`src/rtl/stack_ctrl.sv`:
```
// ---------------------------------------------------------------------------
// stack_ctrl
//
// Purpose:
//   Request sequencer that sits directly upstream of the 8-bit stack-pointer
//   block. The control unit hands it PUSH / POP / LOAD / NOP requests over a
//   valid/ready handshake. For each request this block:
//     - drives the stack pointer's rw command and r0 load value,
//     - drives the data-memory strobes for the stack access,
//     - guards the FF..B0 stack window (TOP..LIMIT+1) against overflow and
//       underflow,
//     - reports completion (done), rejection (err) and POP data (rsp_data).
//
// Ports:
//   clk        clock, all state changes on posedge
//   rst        asynchronous active-high reset
//   req_valid  request present
//   req_ready  block can accept a request (IDLE only)
//   req_op     00 NOP, 01 PUSH, 10 POP, 11 LOAD
//   req_data   PUSH data or LOAD pointer value
//   done       one-cycle completion pulse
//   err        qualifies done: 1 = request rejected
//   rsp_data   POP result, held until the next POP completes
//   ovf_flag   sticky overflow (PUSH rejected at LIMIT)
//   unf_flag   sticky underflow (POP rejected at TOP)
//   flag_clr   clears both sticky flags; a same-cycle set wins
//   sp_addr    current stack-pointer value
//   sp_rw      stack-pointer command: 00 hold, 01 dec, 10 inc, 11 load
//   sp_r0      load value used with sp_rw = 11
//   mem_addr   data-memory address
//   mem_wdata  data-memory write data
//   mem_we     data-memory write strobe
//   mem_re     data-memory read strobe
//   mem_rdata  read data, valid exactly one cycle after mem_re
//
// Notes:
//   The stack pointer is write-then-decrement on PUSH, so it always names the
//   next free slot. A POP therefore increments first and reads afterwards.
//   The stack-pointer block has no reset; the control unit is expected to
//   issue LOAD TOP after rst before any PUSH or POP.
// ---------------------------------------------------------------------------
module stack_ctrl #(
  parameter logic [7:0] TOP   = 8'hFF,
  parameter logic [7:0] LIMIT = 8'hAF,
  parameter int         DW    = 8
) (
  input  logic          clk,
  input  logic          rst,

  // Request / response channel to the control unit
  input  logic          req_valid,
  output logic          req_ready,
  input  logic [1:0]    req_op,
  input  logic [DW-1:0] req_data,
  output logic          done,
  output logic          err,
  output logic [DW-1:0] rsp_data,

  // Sticky status
  output logic          ovf_flag,
  output logic          unf_flag,
  input  logic          flag_clr,

  // Stack-pointer block
  input  logic [7:0]    sp_addr,
  output logic [1:0]    sp_rw,
  output logic [7:0]    sp_r0,

  // Data memory
  output logic [7:0]    mem_addr,
  output logic [DW-1:0] mem_wdata,
  output logic          mem_we,
  output logic          mem_re,
  input  logic [DW-1:0] mem_rdata
);

  // -------------------------------------------------------------------------
  // Encodings
  // -------------------------------------------------------------------------
  localparam logic [1:0] OP_NOP  = 2'b00;
  localparam logic [1:0] OP_PUSH = 2'b01;
  localparam logic [1:0] OP_POP  = 2'b10;
  localparam logic [1:0] OP_LOAD = 2'b11;

  localparam logic [1:0] SP_HOLD = 2'b00;
  localparam logic [1:0] SP_DEC  = 2'b01;
  localparam logic [1:0] SP_INC  = 2'b10;
  localparam logic [1:0] SP_LOAD = 2'b11;

  typedef enum logic [2:0] {
    S_IDLE     = 3'd0,
    S_PUSH     = 3'd1,
    S_POP_INC  = 3'd2,
    S_POP_RD   = 3'd3,
    S_POP_WAIT = 3'd4,
    S_LOAD     = 3'd5,
    S_DONE     = 3'd6,
    S_ERR      = 3'd7
  } state_t;

  // -------------------------------------------------------------------------
  // State and captured request
  // -------------------------------------------------------------------------
  state_t        r_state;
  logic [1:0]    r_op;
  logic [DW-1:0] r_data;
  logic [DW-1:0] r_rsp;
  logic          r_ovf;
  logic          r_unf;

  logic          w_accept;
  logic          w_at_limit;
  logic          w_at_top;
  logic          w_set_ovf;
  logic          w_set_unf;

  // A request is only taken in IDLE; anything offered while busy is ignored.
  assign w_accept   = req_valid && (r_state == S_IDLE);
  assign w_at_limit = (sp_addr == LIMIT);
  assign w_at_top   = (sp_addr == TOP);

  // The rejected op is remembered in r_op, so ERR knows which flag to raise.
  assign w_set_ovf  = (r_state == S_ERR) && (r_op == OP_PUSH);
  assign w_set_unf  = (r_state == S_ERR) && (r_op == OP_POP);

  // -------------------------------------------------------------------------
  // Sequencer
  // -------------------------------------------------------------------------
  always_ff @(posedge clk or posedge rst) begin
    if (rst) begin
      r_state <= S_IDLE;
      r_op    <= OP_NOP;
      r_data  <= '0;
    end else begin
      case (r_state)
        S_IDLE: begin
          if (w_accept) begin
            r_op   <= req_op;
            r_data <= req_data;
            case (req_op)
              OP_PUSH: r_state <= w_at_limit ? S_ERR : S_PUSH;
              OP_POP:  r_state <= w_at_top   ? S_ERR : S_POP_INC;
              OP_LOAD: r_state <= S_LOAD;
              default: r_state <= S_DONE;
            endcase
          end
        end
        S_PUSH:     r_state <= S_DONE;
        S_POP_INC:  r_state <= S_POP_RD;
        S_POP_RD:   r_state <= S_POP_WAIT;
        S_POP_WAIT: r_state <= S_DONE;
        S_LOAD:     r_state <= S_DONE;
        S_DONE:     r_state <= S_IDLE;
        S_ERR:      r_state <= S_IDLE;
        default:    r_state <= S_IDLE;
      endcase
    end
  end

  // -------------------------------------------------------------------------
  // POP result register
  // -------------------------------------------------------------------------
  // Memory answers one cycle after the POP_RD strobe, i.e. during POP_WAIT.
  // A reset before this point leaves the register at zero, discarding any
  // partially completed POP.
  always_ff @(posedge clk or posedge rst) begin
    if (rst) begin
      r_rsp <= '0;
    end else if (r_state == S_POP_WAIT) begin
      r_rsp <= mem_rdata;
    end
  end

  // -------------------------------------------------------------------------
  // Sticky flags
  // -------------------------------------------------------------------------
  // Each flag is evaluated on its own: a set in ERR beats a coincident clear,
  // while the other flag still honours the clear.
  always_ff @(posedge clk or posedge rst) begin
    if (rst) begin
      r_ovf <= 1'b0;
      r_unf <= 1'b0;
    end else begin
      if (w_set_ovf)     r_ovf <= 1'b1;
      else if (flag_clr) r_ovf <= 1'b0;

      if (w_set_unf)     r_unf <= 1'b1;
      else if (flag_clr) r_unf <= 1'b0;
    end
  end

  // -------------------------------------------------------------------------
  // Output decode
  // -------------------------------------------------------------------------
  // All command and strobe outputs decode straight from the state, so an
  // asynchronous reset drops them in the same instant the state returns to
  // IDLE. ERR deliberately leaves sp_rw at hold and issues no memory access.
  always_comb begin
    req_ready = 1'b0;
    done      = 1'b0;
    err       = 1'b0;
    sp_rw     = SP_HOLD;
    sp_r0     = 8'h00;
    mem_addr  = 8'h00;
    mem_wdata = '0;
    mem_we    = 1'b0;
    mem_re    = 1'b0;

    case (r_state)
      S_IDLE: begin
        req_ready = 1'b1;
      end
      S_PUSH: begin
        // Write the free slot, then step the pointer down to the next one.
        mem_we    = 1'b1;
        mem_addr  = sp_addr;
        mem_wdata = r_data;
        sp_rw     = SP_DEC;
      end
      S_POP_INC: begin
        sp_rw     = SP_INC;
      end
      S_POP_RD: begin
        // sp_addr has already been incremented and names the top entry.
        mem_re    = 1'b1;
        mem_addr  = sp_addr;
      end
      S_LOAD: begin
        // No window check: LOAD is the recovery path for any pointer value.
        sp_rw     = SP_LOAD;
        sp_r0     = 8'(r_data);
      end
      S_DONE: begin
        done      = 1'b1;
      end
      S_ERR: begin
        done      = 1'b1;
        err       = 1'b1;
      end
      default: begin
        req_ready = 1'b0;
      end
    endcase
  end

  assign rsp_data = r_rsp;
  assign ovf_flag = r_ovf;
  assign unf_flag = r_unf;

endmodule

```
`config.mk`:
```
export PLATFORM = asap7
export DESIGN_NAME = stack_ctrl
export DESIGN_NICKNAME = d
export VERILOG_FILES = /design/src/rtl/stack_ctrl.sv
export SDC_FILE = /design/constraint.sdc
export NUM_CORES = 1
export LEC_CHECK = 0
export ABC_AREA = 0
export BUFFER_PORTS_ARGS = -buffer_cell BUFx2_ASAP7_75t_R
export CAP_MARGIN = 10
export CORE_ASPECT_RATIO = 2
export CORE_MARGIN = 1
export CORE_UTILIZATION = 45
export CORNER = TC
export DETAILED_ROUTE_END_ITERATION = 8
export PLACE_DENSITY = 0.77
export SYNTH_ARGS = -nofsm -noshare
export SYNTH_HDL_FRONTEND = slang
export SYNTH_SLANG_ARGS = --single-unit
```
`constraint.sdc`:
```
# times in ps, capacitances in fF
create_clock -name clk -period 420 [get_ports clk]
set_clock_uncertainty 15 [all_clocks]
set_input_delay 84 -clock clk [delete_from_list [all_inputs] [get_ports clk]]
set_output_delay 84 -clock clk [all_outputs]
set_load 1 [all_outputs]
```
`asap7_excerpts/config.mk`:
```
# Some lines of asap7/config.mk
# The design's config.mk overrides what is set with ?=.
export DONT_USE_CELLS          = *x1p*_ASAP7* *xp*_ASAP7*
export DONT_USE_CELLS          += SDF* ICG*
export MIN_ROUTING_LAYER       ?= M2
export MIN_CLK_ROUTING_LAYER   ?= M4
export MAX_ROUTING_LAYER       ?= M7
```
`asap7_excerpts/tech.lef`:
```
# Some lines of asap7/lef/asap7_tech_1x_201209.lef
LAYER M1
  TYPE ROUTING ;
  DIRECTION VERTICAL ;
  PITCH 0.036 ;
  WIDTH 0.018 ;
END M1
LAYER M2
  TYPE ROUTING ;
  DIRECTION HORIZONTAL ;
  WIDTH 0.018 ;
  PITCH 0.045 0.036 ;
END M2
LAYER M3
  TYPE ROUTING ;
  DIRECTION VERTICAL ;
  PITCH 0.036 ;
  WIDTH 0.018 ;
END M3
LAYER M4
  TYPE ROUTING ;
  DIRECTION HORIZONTAL ;
  PITCH 0.048 ;
  WIDTH 0.024 ;
END M4
LAYER M5
  TYPE ROUTING ;
  DIRECTION VERTICAL ;
  PITCH 0.048 ;
  WIDTH 0.024 ;
END M5
LAYER M6
  TYPE ROUTING ;
  DIRECTION HORIZONTAL ;
  PITCH 0.064 ;
  WIDTH 0.032 ;
END M6
LAYER M7
  TYPE ROUTING ;
  DIRECTION VERTICAL ;
  PITCH 0.064 ;
  WIDTH 0.032 ;
  TYPE ROUTING ;
  DIRECTION VERTICAL ;
END M7
# Some lines of asap7/lef/asap7sc7p5t_28_R_1x_220121a.lef
SITE asap7sc7p5t
  CLASS CORE ;
  SIZE 0.054 BY 0.270 ;
END asap7sc7p5t
```
`asap7_excerpts/setRC.tcl`:
```
# Some lines of asap7/setRC.tcl
# Resistance in kohm and capacitance in fF, per um of wire. Final timing uses extracted values instead.
set_layer_rc -layer M2 -resistance 4.62311E-02 -capacitance 1.84542E-01
set_layer_rc -layer M3 -resistance 3.63251E-02 -capacitance 1.53955E-01
set_layer_rc -layer M4 -resistance 2.03083E-02 -capacitance 1.89434E-01
set_layer_rc -layer M5 -resistance 1.93005E-02 -capacitance 1.71593E-01
set_layer_rc -layer M6 -resistance 1.18619E-02 -capacitance 1.76146E-01
set_layer_rc -layer M7 -resistance 1.25311E-02 -capacitance 1.47030E-01
set_wire_rc -signal -resistance 3.23151E-02 -capacitance 1.73323E-01
set_wire_rc -clock -resistance 5.13971E-02 -capacitance 1.44549E-01
```
`asap7_excerpts/cells.lib`:
```
/* An excerpt, not the whole library; the values are those that the flow read. It holds, for a
   selection of cell families, the type with the most total area after synthesis (run 1). It also
   covers part of the worst setup path after synthesis (run 1). Delay tables are given for some arcs
   of that path. The other tables are samples, cut to their first index points. All files have the
   units and conditions of the first. Other cells, attributes and tables are omitted. */
/* asap7/lib/NLDM/asap7sc7p5t_INVBUF_RVT_TT_nldm_220122.lib.gz */
library (asap7sc7p5t_INVBUF_RVT_TT_nldm_211120) {
  delay_model : table_lookup;
  capacitive_load_unit (1,ff);
  leakage_power_unit : "1pW";
  time_unit : "1ps";
  voltage_unit : "1V";
  nom_temperature : 25;
  nom_voltage : 0.7;
  operating_conditions (PVT_0P7V_25C) {
    process : 1;
    temperature : 25;
    voltage : 0.7;
  }
  lu_table_template (delay_template_7x7_x1) {
    variable_1 : input_net_transition;
    variable_2 : total_output_net_capacitance;
  }
  cell (BUFx2_ASAP7_75t_R) {
    area : 0.0729;
    pin (Y) {
      direction : output;
      function : "A";
      timing () {
        related_pin : "A";
        timing_sense : positive_unate;
        timing_type : combinational;
        cell_fall (delay_template_7x7_x1) {
          index_1 ("5, 10, 20, 40, 80, 160, 320");
          index_2 ("1.44, 2.88, 5.76, 11.52, 23.04, 46.08, 92.16");
          values ( \
            "18.469, 21.5177, 26.7805, 36.4587, 55.2937, 92.8053, 167.651", \
            "20.1543, 23.2247, 28.4881, 38.1668, 57.0363, 94.5265, 169.396", \
            "23.8343, 26.8191, 32.0155, 41.7962, 60.6564, 98.2173, 173.081", \
            "30.2713, 33.4216, 38.7057, 48.4234, 67.1997, 104.667, 179.54", \
            "39.1506, 42.5447, 48.1008, 57.9234, 76.8625, 114.324, 189.127", \
            "51.4428, 55.2048, 61.1634, 71.2342, 90.1515, 127.804, 202.553", \
            "67.8243, 72.1925, 78.8022, 89.4095, 108.375, 145.638, 220.33" \
          );
        }
      }
    }
    pin (A) {
      direction : input;
      capacitance : 0.534279;
    }
  }
  cell (INVx1_ASAP7_75t_R) {
    area : 0.04374;
    leakage_power () {
      value : 51.1588;
    }
    pin (Y) {
      direction : output;
      function : "!A";
      timing () {
        related_pin : "A";
        timing_sense : negative_unate;
        timing_type : combinational;
        cell_fall (delay_template_7x7_x1) {
          index_1 ("5, 10, 20, 40, 80, 160, 320");
          index_2 ("0.72, 1.44, 2.88, 5.76, 11.52, 23.04, 46.08");
          values ( \
            "6.00518, 8.39622, 13.0781, 22.4237, 41.1426, 78.379, 153.031", \
            "7.71302, 10.1596, 14.8368, 24.1492, 42.761, 80.0613, 154.617", \
            "10.1061, 13.3743, 18.4017, 27.697, 46.399, 83.5346, 158.105", \
            "13.269, 17.8226, 24.5832, 35.049, 53.655, 90.7296, 165.181", \
            "17.3575, 23.7179, 33.1966, 47.1425, 68.0362, 105.158, 179.514", \
            "22.5185, 31.2389, 44.3655, 63.7283, 92.1292, 134.491, 208.906", \
            "28.6074, 40.4989, 58.5851, 85.3283, 124.678, 182.428, 267.697" \
          );
        }
      }
    }
    pin (A) {
      direction : input;
      capacitance : 0.619928;
    }
  }
}
/* asap7/lib/NLDM/asap7sc7p5t_OA_RVT_TT_nldm_211120.lib.gz */
library (asap7sc7p5t_OA_RVT_TT_nldm_211120) {
  cell (OA21x2_ASAP7_75t_R) {
    area : 0.10206;
    leakage_power () {
      value : 177.822;
    }
    pin (Y) {
      direction : output;
      function : "(A1 * B) + (A2 * B)";
    }
    pin (A1) {
      direction : input;
      capacitance : 0.554684;
    }
    pin (A2) {
      direction : input;
      capacitance : 0.584891;
    }
    pin (B) {
      direction : input;
      capacitance : 0.572654;
    }
  }
}
/* asap7/lib/NLDM/asap7sc7p5t_SEQ_RVT_TT_nldm_220123.lib */
library (asap7sc7p5t_SEQ_RVT_TT_nldm_220123) {
  power_lut_template (passive_power_template_7x1) {
    variable_1 : input_transition_time;
  }
  cell (DFFASRHQNx1_ASAP7_75t_R) {
    area : 0.37908;
    leakage_power () {
      value : 288.555;
    }
    pin (QN) {
      direction : output;
      function : "IQN";
    }
    pin (CLK) {
      direction : input;
      capacitance : 0.462899;
      internal_power () {
        when : "(!D * !RESETN * !SETN * !QN)";
        rise_power (passive_power_template_7x1) {
          index_1 ("5, 10");
          values ( \
            "0.267014, 0.264108" \
          );
        }
      }
    }
    pin (D) {
      direction : input;
      capacitance : 0.561679;
    }
    pin (RESETN) {
      direction : input;
      capacitance : 0.73979;
    }
    pin (SETN) {
      direction : input;
      capacitance : 1.07945;
    }
    ff (IQN,IQNN) {
      clear : "!SETN";
      clocked_on : "CLK";
      next_state : "!D";
      preset : "!RESETN";
    }
  }
}
/* asap7/lib/NLDM/asap7sc7p5t_SIMPLE_RVT_TT_nldm_211120.lib.gz */
library (asap7sc7p5t_SIMPLE_RVT_TT_nldm_211120) {
  cell (NAND2x1_ASAP7_75t_R) {
    area : 0.08748;
    leakage_power () {
      value : 91.2355;
    }
    pin (Y) {
      direction : output;
      function : "(!A) + (!B)";
    }
    pin (A) {
      direction : input;
      capacitance : 0.990183;
    }
    pin (B) {
      direction : input;
      capacitance : 0.990331;
    }
  }
  cell (NOR2x1_ASAP7_75t_R) {
    area : 0.08748;
    leakage_power () {
      value : 82.0628;
    }
    pin (Y) {
      direction : output;
      function : "(!A * !B)";
    }
    pin (A) {
      direction : input;
      capacitance : 1.00136;
    }
    pin (B) {
      direction : input;
      capacitance : 1.01718;
    }
  }
}
```
After elaboration in Yosys (flattened, before gate mapping)
Cells that the tools add are included.

word-level totals
  register bits = 23
  latch bits = 0
  RAM bits = 0
  bits in read-only memories = 0
  bits of input ports = 30
  word-level logic and storage cells = 48
  memories kept = 0

cells by class
  add/subtract/negate cells = 0
  $mul = 0
  divide/modulo/power cells = 0
  magnitude comparators = 0
  equality and inequality tests = 15
  shift-type cells = 0
  muxes and demuxes = 17
  bitwise gates (word level) = 0
  reduce and logical (&&, ||, !) cells = 10

operators with widths
  kind                count
  $mux 8              3
  $eq 8x8->1 const B  2
  $pmux 3 s5          1
  $eq 3x3->1 const B  4
  $mux 3              3
  $pmux 3 s3          1
  $mux 1              8
  $eq 2x2->1 const B  3
  $eq 3x2->1 const B  2
  $pmux 2 s3          1
  $eq 2x1->1 const B  2
  $reduce_bool 2->1   2
  $reduce_or 2->1     2
  $eq 3x1->1 const B  1
  $logic_and 1x1->1   3
  $logic_not 3->1     1
  $reduce_or 3->1     1
  $ne 2x2->1 const B  1
  $reduce_and 2->1    1

Logic depth before layout (Yosys ltp)
Gate-level depths: netlist (run 1).

  depth in word-level cells = 5
  mapped depth = 7

Worst setup path before layout (run 1)
OpenSTA, ideal clock, no wires.

  kind = register to output
  start point = register r_state[1]
  end point = output port sp_rw[1]
  arrival time = 180.7 ps
  required time = 321.0 ps
  path slack = 140.3 ps
  stages on the path, launching flop included = 5
  path buffers = 1
  path through = DFFASRHQNx1 -> INVx1 -> OR3x1 -> BUFx2 -> NAND2x1

on the way
  longest elaborated chain between the ends = 2
  elaborated cells on any way between the ends = 4

ends and longest elaborated chain
  item                                RTL line  source
  start, declared                     104       state_t r_state;
  start signal, assigned              141       OP_PUSH: r_state <= w_at_limit ? S_ERR : S_PUSH;
  start signal, assigned              142       OP_POP: r_state <= w_at_top ? S_ERR : S_POP_INC;
  $eq 3x3->1 (tied with other cells)  209       case (r_state)
  $pmux 2 s3 (*)                      209
  end, declared                       66        output logic [1:0] sp_rw,

Every way passes the cells marked *; elsewhere a longest branch is shown, timed or not.

Final worst setup path (run 1)
Ends and elaborated chain as after synthesis.

Use of the excerpt's cells after synthesis (run 1)
instances and area
  cell              count  area of all instances (µm²)
  DFFASRHQNx1       23     8.719
  OA21x2            21     2.143
  NAND2x1           18     1.575
  NOR2x1            17     1.487
  INVx1             24     1.050
  BUFx2             4      0.292
  other types (13)  40     4.024
  all cells         147    19.289

Slew, load and delay along the worst setup path after synthesis (run 1)
OpenSTA, ideal clock, no wires.

launch
  kind = register to output
  clock arrival at the launching flip-flop = 0.0 ps

arcs
  cell         timing arc  edge in and out  input transition (ps)  output load (fF)  cell delay (ps)
  DFFASRHQNx1  CLK to QN   rise to rise     0.0                    3.84              68.0
  INVx1        A to Y      rise to fall     47.3                   2.69              25.2
  OR3x1        B to Y      fall to fall     28.4                   0.53              31.9
  BUFx2        A to Y      fall to fall     11.0                   9.07              34.4
  NAND2x1      A to Y      fall to rise     34.4                   1.00              21.2

at the end point
  arrival time = 180.7 ps
  required time = 321.0 ps
  path slack = 140.3 ps

==> results.md, run 1 <==
* Yosys top cell area share at a little under half
* Worst Max-Slew Pin Slew at a little under 200 ps
* Max-slew violation count at 0
* DRC Markers at 0
* Post-Syn Area at ~19 um2
* RSZ-0062 raised after global routing: no
* Crit path DAT at 280 ps
* Htree depth at 1
* Relative slew slack at just under 40%
* DP Wirelength at between 300 and 400 um
* TritonCTS Buffers at 3
* M2 GRT Util at 12.4%
* Most instantiated library cell after synthesis: INVx1
* Clk sinks at 23
* Most frequent cells after synthesis: INVx1 (24), DFFASRHQNx1 (23), OA21x2 (21)
* Crit path largest cell delay at ~83 ps
* Outcome: complete, no violations
* Combinational Power Share at 50.6%
* Slowest CP cell: DFFASRHQNx1
* M4 GRT Util at ~4.4%
* NetSw at roughly 130 uW
* Largest buffer count on any clock path at 2
* Boundary Pins at between 70 and 80
* Synth unique cells at 19
* Starting density of the core at a little under half
* Worst min-delay path category: primary input to flip-flop
* Grt peak-use layer: M3
* Synth warn at 1
* Register clock-pin slew on the reported worst setup and hold paths at 39 ps
* Asr flop ratio synth at 100%
* Pint at 221 uW
* Synth area leaders: DFFASRHQNx1 (45%), OA21x2 (11%), NAND2x1 (8.2%)
* Layout filler cell count at 260
* Setup crit start kind: flip-flop
* Largest net degree at the start of global routing at 24
* Cts-stage hold buffer count at 0
* Design Area, Final at approximately 27 um2
* Area Overhead vs Synth at 38.2%
* WL final at just over 400 um
* Mapped Cells at 147
* GRT Resource Usage Total at around 6.9%
* DRT antenna net count at 0
* Register area share after synthesis at roughly 45%
* Pwr Density at 13200 nW/um2
* Crit-path max FO at 9
* First-pass GRT wire length at between 600 and 700 um
* FMAX at around 2.6 GHz
* M3 usage at between 10% and 20%
* Root Buffer: BUFx2
* Syn Area/Cell at 0.131 um2
* Port Buffers at 70
* WL per Instance at approximately 1.4 um
* CP Launch Point: r_state[1]
* TNS Setup at 0 ps
* Final net count at roughly 270
* Sequential share of power at 39.0%
* Crit end category: primary output
* Vias post-DR at about 1.5k
* Post-DP Area at 26.2 um2
* VDD IR max at around 0.0045 V
* Worst skew pair latency at 48 ps
* CTS tree: built
* Clk pwr share at 10.4%
* Leading area contributor after synthesis: DFFASRHQNx1
* Fin worst setup slack at 41.2 ps
* Yosys reg bits at 23
* Crit Path Class: flip-flop to primary output
* Share of cells above drive strength 1 at 43.2%
* Rows at 33
* DRT Pass-1 Iters at 4
* Placer Congestion at 0.545
* Setup violations, final at 0
* Layout Utilization at between 60% and 70%
* Period utilisation layout at 90.2%
* Diodes inserted at 0
* Min cycle time layout at ~380 ps
* Static Leak at between 15 and 20 nW
* Crit path cell chain: INVx1 -> OR3x1 -> NAND2x1 -> BUFx2
* Hold wc startpoint: req_data[5]
* Die X at 6.63 um
* Worst endpoint required time at between 300 and 400 ps
* Overflow after GRT at 0
* Number of global-route vias before repair at roughly 1.6k
* Synth Flop Type: DFFASRHQNx1
* Worst Setup Slack post-DPL at around 98 ps
* Via density at around 5.1
* Reg2reg start: r_state[0]
* Area of the core at just over 40 um2
* Die Y at 11.3 um
* DRT iter0 DRCs at 12
* Hold Vio Cnt, Final at 0
* Postcts setup bufs at 0
* Die area at approximately 75 um2
* Resized Gates After CTS at 0
* Max Cap Viol at 0
* Net Sw Frac at approximately 37%
==> worst max-delay path: cells and delay by family (launching register included) <==
family	cells	cell delay, ps
DFF	1	83
buffers and inverters	2	52
and+or+nand+nor	2	97
==> layout by cell type (no fill, tap or decap) <==
master and count:
AND2x2 1, AND3x1 11, AND4x1 3, AND5x1 1, AO21x1 4, AO32x1 3, BUFx10 1, BUFx2 73
BUFx3 1, DFFASRHQNx1 23, INVx1 24, NAND2x1 18, NAND2x2 1, NOR2x1 17, OA211x2 1, OA21x2 21
OR2x2 2, OR3x1 6, TIEHIx1 23
==> routing by layer <==
layer,wire length [um],up-vias
M2,128,784
M5,32,0
M1,-,618
M4,58,32
M7,0,-
M3,193,96
M6,0,0
==> cell type report <==
class	instances	area (um2)	share of cell area, %
flip-flops and latches	23	8.72	32.7
inverters	24	1.05	3.94
well taps	66	1.92	7.22
tie cells	23	1.01	3.77
multi-input cells	89	8.34	31.3
clock buffers	4	0.423	1.59
repair buffers	71	5.19	19.5
==> final timing paths <==
check | to | slack [ps] | cells after the start
worst max-delay path | sp_rw[1] | 41 | 4
min in group asynchronous | ovf_flag | 62 | 2
worst max register to register | rsp_data[3] | 104 | 4
worst min-delay path | r_data[5] | 35 | 2
max in group asynchronous | rsp_data[1] | 293 | 2
worst min register to register | unf_flag | 51 | 2
==> cell families after synthesis <==
group,share of synthesized area [%]
buffers and inverters,11.3
AND/OR/NAND/NOR,27.9
flip-flops,45.2
other,0.227
AO/OA/AOI/OAI,15.3
==> sequential cells by signal (all words and copies together), names as in the netlist <==
register and cells:
r_data 8, r_op 2, unf_flag 1, ovf_flag 1
r_state 3, rsp_data 8
==> power groups by stage <==
stage	logic (mW)	registers (mW)	clock network, mW
finish	0.178	0.137	0.0365
global route	0.188	0.140	0.0387
CTS	0.180	0.138	0.0371
detailed placement	0.179	0.140	0
global placement	0.178	0.140	0
floorplan	0.148	0.136	0
==> through the flow <==
stage          power [mW]  std cells  hold slack [ps]
5_1_grt             0.367        300             30.7
3_3_place_gp        0.317        296             53.1
4_1_cts             0.354        300             33.8
6_report            0.352        300             34.7
2_1_floorplan       0.284        169             53.0
3_5_place_dp        0.319        296             53.8
No activity file was read; power rests on OpenSTA's default activity.
==> run 2, diff against run 1 <==
Settings changed: CORE_UTILIZATION 45 to 50, PLACE_DENSITY 0.77 to 0.84.
==> run 2 against run 1 <==
  * Die area shrank 7.7%
  * Maximum frequency shrank 1.2%
  * Final area shrank 0.71%
  * Worst setup slack lost 4.7 ps
  * Combinational power is essentially flat
  * Wire length shrank 6.1%
  * Sequential share of layout area grew 0.23 points
  * Non-clock buffer count is the same
  * Critical path type unchanged
==> results.md, run 2 (same netlist as run 1, synthesis figures left out) <==
* Outcome: complete, no violations
* Share of cells above drive strength 1 at 43.2% (unchanged)
* Resized Gates After CTS at 0 (unchanged)
* Worst Max-Slew Pin Slew at 191 ps (-2.84 ps)
* CTS tree: built
* NetSw at 130 uW (-0.46%)
* Clk pwr share at 8.3% (-2.1 points)
* Worst endpoint required time at 321 ps (about the same)
* First-pass GRT wire length at 658 um (-1.1%)
* Htree depth at 1 (unchanged)
* GRT Resource Usage Total at 7.30% (+0.37 points)
* Slack of the worst reg-to-reg path at 105 ps (+2 ps)
* Placer Congestion at 0.552 (+1.4%)
* Root Buffer: BUFx2
* Boundary Pins at 71 (unchanged)
* Worst hold path endpoint: rsp_data[1]
* DP Wirelength at 321 um (-5.5%)
* VDD IR max at 0.00317 V (-29%)
* Largest buffer count on any clock path at 2 (unchanged)
* Die area at 68.9 um2 (-7.7%)
* Min cycle time layout at 384 ps (+4.69 ps)
* Hold wc startpoint: mem_rdata[1]
* R2R cell count at 4 (unchanged)
* Net Sw Frac at 37.9% (+0.71 points)
* WL final at 388 um (-6.1%)
* Number of global-route vias before repair at 1533 (-2.0%)
* Area Overhead vs Synth at 37.2%
* Setup violations, final at 0 (unchanged)
* Die X at 6.39 um (-3.6%)
* Hold Vio Cnt, Final at 0 (unchanged)
* RSZ-0062 raised after global routing: no
* TritonCTS Buffers at 3 (unchanged)
* Postcts setup bufs at 0 (unchanged)
* Via density at 5.17 (+1.3%)
* Hold WS at 35.7 ps (+0.988 ps)
* Static Leak at 18.7 nW (-1.3%)
* Crit path DAT at 285 ps (+5 ps)
* Relative slew slack at 40.3% (+0.89 points)
* Crit Path Class: flip-flop to primary output
* Starting density of the core at 51.7% (+4.5 points)
* Period utilisation layout at 91.3% (+1.1 points)
* Crit end category: primary output
* Rows at 32 (-3.0%)
* WHS Path Cells at 2 (unchanged)
* Max-slew violation count at 0 (unchanged)
* Largest net degree at the start of global routing at 24 (unchanged)
* Setup crit start kind: flip-flop
* Vias post-DR at 1540 (+0.65%)
* Final net count at 265 (unchanged)
* Sequential share of power at 39.9% (+0.9 points)
* Register clock-pin slew on the reported worst setup and hold paths at 37 ps (-2 ps)
* Worst min-delay path category: primary input to flip-flop
* Diodes inserted at 0 (unchanged)
* Pwr Density at 13000 nW/um2 (-1.6%)
* TNS Setup at 0 ps (unchanged)
* Area of the core at 37.3 um2 (-8.7%)
* Overflow after GRT at 0 (unchanged)
* Die Y at 10.8 um (-4.2%)
* Worst skew pair latency at 48 ps (about the same)
* Clk sinks at 23 (unchanged)
* Most common library cell in the layout ignoring fill and taps: BUFx2
* DRC Markers at 0 (unchanged)
* Reg2reg start: r_state[0]
* Max Cap Viol at 0 (unchanged)
* Combinational Power Share at 51.7% (+1.1 points)
* DRT Pass-1 Iters at 3 (-1)
* DRT iter0 DRCs at 17 (+5)
* Port Buffers at 70 (unchanged)
* WL per Instance at 1.30 um (-5.4%)
* FMAX at 2.61 GHz (-1.2%)
* Most frequent cells in the layout: BUFx2 (74), INVx1 (24), DFFASRHQNx1 (23), TIEHIx1 (23), OA21x2 (21)
* DRT antenna net count at 0 (unchanged)
* Crit-path max FO at 9 (unchanged)
* Reg2reg end: rsp_data[2]
* Cts-stage hold buffer count at 0 (unchanged)
* Pint at 213 uW (-3.4%)
==> run 2: metrics by stage <==
stage	total power, mW	cell area [um2]	cells	util (%)	worst slack, ps
3_3_place_gp	0.316	26.2	294	70.1	106
5_1_grt	0.359	26.5	298	70.9	19.8
3_5_place_dp	0.318	26.2	294	70.1	97.1
2_1_floorplan	0.284	20.3	169	-	140
6_report	0.344	26.5	298	70.9	36.5
4_1_cts	0.346	26.5	298	70.9	35.3
==> run 2: routing by layer <==
metal	up-vias	wire [um]	GRT usage [%]
M5	0	30	3.89
M3	107	177	13.8
M7	-	0	0
M4	36	44	3.37
M2	779	134	15.0
M1	618	-	-
M6	0	0	0
==> run 2: how the worst max path moves through the flow <==
stage | end | slack (ps) | startpoint
2_1_floorplan | sp_rw[1] | 140 | r_state[1]
6_report | sp_rw[1] | 36 | r_state[1]
3_5_place_dp | sp_rw[1] | 97 | r_state[1]
3_3_place_gp | sp_rw[1] | 106 | r_state[1]
5_1_grt | sp_rw[1] | 20 | r_state[1]
4_1_cts | sp_rw[1] | 35 | r_state[1]
==> run 2: layout make-up <==
type,instances,area [um2]
fillers,230,10.9
tie cells,23,1.01
inverters,24,1.05
multi-input cells,89,8.34
well taps,64,1.87
flip-flops and latches,23,8.72
repair buffers,71,5.19
clock buffers,4,0.292
==> run 2: critical path: stages, from the launching register on <==
cell and delay [ps]:
DFFASRHQNx1 83, INVx1 30, OR3x1 69, NAND2x1 29, BUFx2 24
==> run 2: power by group through the flow <==
stage | logic [mW] | clock network, mW | registers [mW]
6_report | 0.178 | 0.0286 | 0.137
5_1_grt | 0.189 | 0.0305 | 0.140
4_1_cts | 0.179 | 0.0292 | 0.138
3_5_place_dp | 0.178 | 0 | 0.140
3_3_place_gp | 0.177 | 0 | 0.139
2_1_floorplan | 0.148 | 0 | 0.136
==> run 3, diff against run 2 <==
Settings changed: CORE_UTILIZATION 50 to 40, MAX_ROUTING_LAYER from default to M5, PLACE_DENSITY 0.84 to 0.7.
==> run 3 against run 2 <==
  * Maximum frequency is 0.62% higher
  * Sequential cell count stayed put
  * Sequential power hardly changed
  * Cell count is 2.7% higher
  * Via count is 1.0% higher
  * Combinational power hardly changed
  * Largest cell class unchanged
  * Worst setup slack better by 2.4 ps
  * Global-route usage is 0.82 points higher
  * Hold slack worse by 0.75 ps
  * Utilization is 14 points lower
  * Die area is 19% higher
==> results.md, run 3 (same netlist as run 1, synthesis figures left out) <==
* Outcome: complete, no violations
* DRT Pass-1 Iters at 3 (unchanged)
* VDD IR max at 0.00335 V (+5.8%)
* Number of global-route vias before repair at 1578 (+2.9%)
* Root Buffer: BUFx2
* Overflow after GRT at 0 (unchanged)
* WL final at 408 um (+5.2%)
* Placer Congestion at 0.600 (+8.7%)
* Max-slew violation count at 0 (unchanged)
* CTS tree: built
* Crit-path max FO at 9 (unchanged)
* GRT Resource Usage Total at 8.13% (+0.82 points)
* Crit end category: primary output
* Register clock-pin slew on the reported worst setup and hold paths at 38 ps (about the same)
* Max Cap Viol at 0 (unchanged)
* DRT antenna net count at 0 (unchanged)
* Vias post-DR at 1556 (+1.0%)
* Setup crit start kind: flip-flop
* Pwr Density at 12900 nW/um2 (-1.0%)
* M2 GRT Util at 13.9% (-1.1 points)
* Worst min-delay path category: primary input to flip-flop
* Worst skew pair latency at 48 ps (about the same)
* RSZ-0062 raised after global routing: no
* Die area at 81.7 um2 (+19%)
* Port Buffers at 70 (unchanged)
* M3 wire len at 193 um (+9.0%)
* Hold WS at 35.0 ps (-0.745 ps)
* Via density at 5.08 (-1.6%)
* M4 GRT Util at 2.25% (-1.1 points)
* Routed length on M4 at 35 um (-20%)
* Clk sinks at 23 (unchanged)
* DRC Markers at 0 (unchanged)
* Hold wc startpoint: req_data[7]
* Min cycle time layout at 381 ps (-2.37 ps)
* Resized Gates After CTS at 0 (unchanged)
* Grt peak-use layer: M2
* Setup violations, final at 0 (unchanged)
* Worst endpoint required time at 321 ps (about the same)
* Rows at 36 (+13%)
* Share of cells above drive strength 1 at 43.2% (unchanged)
* DRT iter0 DRCs at 17 (unchanged)
* CP Launch Point: r_state[1]
* Post-DP Area at 26.4 um2 (+0.89%)
* M2 WL at 156 um (+16%)
* Hold Vio Cnt, Final at 0 (unchanged)
* Cts-stage hold buffer count at 0 (unchanged)
* Largest buffer count on any clock path at 2 (unchanged)
* Boundary Pins at 71 (unchanged)
* Postcts setup bufs at 0 (unchanged)
* First-pass GRT wire length at 677 um (+2.9%)
* M3 usage at 12.1% (-1.7 points)
* Die X at 6.91 um (+8.1%)
* Largest net degree at the start of global routing at 24 (unchanged)
* WL per Instance at 1.33 um (+2.4%)
* Area of the core at 47.2 um2 (+27%)
* Static Leak at 18.7 nW (unchanged)
* Htree depth at 1 (unchanged)
* Design Area, Final at 26.7 um2 (+0.88%)
* Die Y at 11.8 um (+9.6%)
* Diodes inserted at 0 (unchanged)
* Relative slew slack at 37.8% (-2.5 points)
* Final net count at 265 (unchanged)
* Most frequent cells in the layout: BUFx2 (74), INVx1 (24), DFFASRHQNx1 (23), TIEHIx1 (23), OA21x2 (21)
* Starting density of the core at 40.8% (-11 points)
* Reg2reg start: r_state[0]
* DP Wirelength at 329 um (+2.8%)
* Worst Max-Slew Pin Slew at 199 ps (+8.12 ps)
* Most common library cell in the layout ignoring fill and taps: BUFx2
* Area Overhead vs Synth at 38.4%
* FMAX at 2.62 GHz (+0.62%)
* Crit path DAT at 282 ps (-2 ps)
* TNS Setup at 0 ps (unchanged)
* TritonCTS Buffers at 3 (unchanged)
* Crit Path Class: flip-flop to primary output
* Period utilisation layout at 90.7% (-0.56 points)
[run 3: cell counts in the layout (fill, tap and decap cells not counted)]
No cell type changed its count.
[run 3: through the flow]
stage / util (%) / total power [mW] / setup WS [ps] / std cells
2_1_floorplan: - / 0.284 / 140 / 169
3_3_place_gp: 55.9 / 0.317 / 106 / 302
3_5_place_dp: 55.9 / 0.318 / 98.1 / 302
4_1_cts: 56.5 / 0.346 / 37.9 / 306
5_1_grt: 56.5 / 0.359 / 27.7 / 306
6_report: 56.5 / 0.343 / 38.9 / 306
[run 3: metal layers]
metal	vias up	share of wire, %
M5	0	5.6
M7	-	0
M4	28	8.6
M2	802	38
M6	0	0
M3	108	47
M1	618	-
[run 3: path summary, 6_finish.rpt]
| path | to | slack, ps | cells after the start |
|---|---|---|---|
| hold reg to reg | unf_flag | 52 | 2 |
| min in group asynchronous | rsp_data[7] | 64 | 2 |
| max in group asynchronous | r_state[0] | 290 | 2 |
| setup reg to reg | rsp_data[3] | 100 | 4 |
| hold / removal | r_data[7] | 35 | 2 |
| setup / recovery | sp_rw[1] | 39 | 4 |
[run 3: layout make-up]
class | count | area (um2)
Fill cell | 307 | 20.5
Sequential cell | 23 | 8.72
Inverter | 24 | 1.05
Tap cell | 72 | 2.10
Clock buffer | 4 | 0.292
Multi-Input combinational cell | 89 | 8.34
Tie cell | 23 | 1.01
Timing Repair Buffer | 71 | 5.19
[run 3: where the power goes]
group	internal, mW	switching, mW	total (mW)
registers	0.109	0.0280	0.137
clock network	0.00975	0.0184	0.0282
logic	0.0946	0.0834	0.178
total	0.213	0.130	0.343
[run 3: critical path, stage by stage, from the launching register on]
cell and delay [ps]:
DFFASRHQNx1 84, INVx1 30, OR3x1 68, NAND2x1 28
BUFx2 24
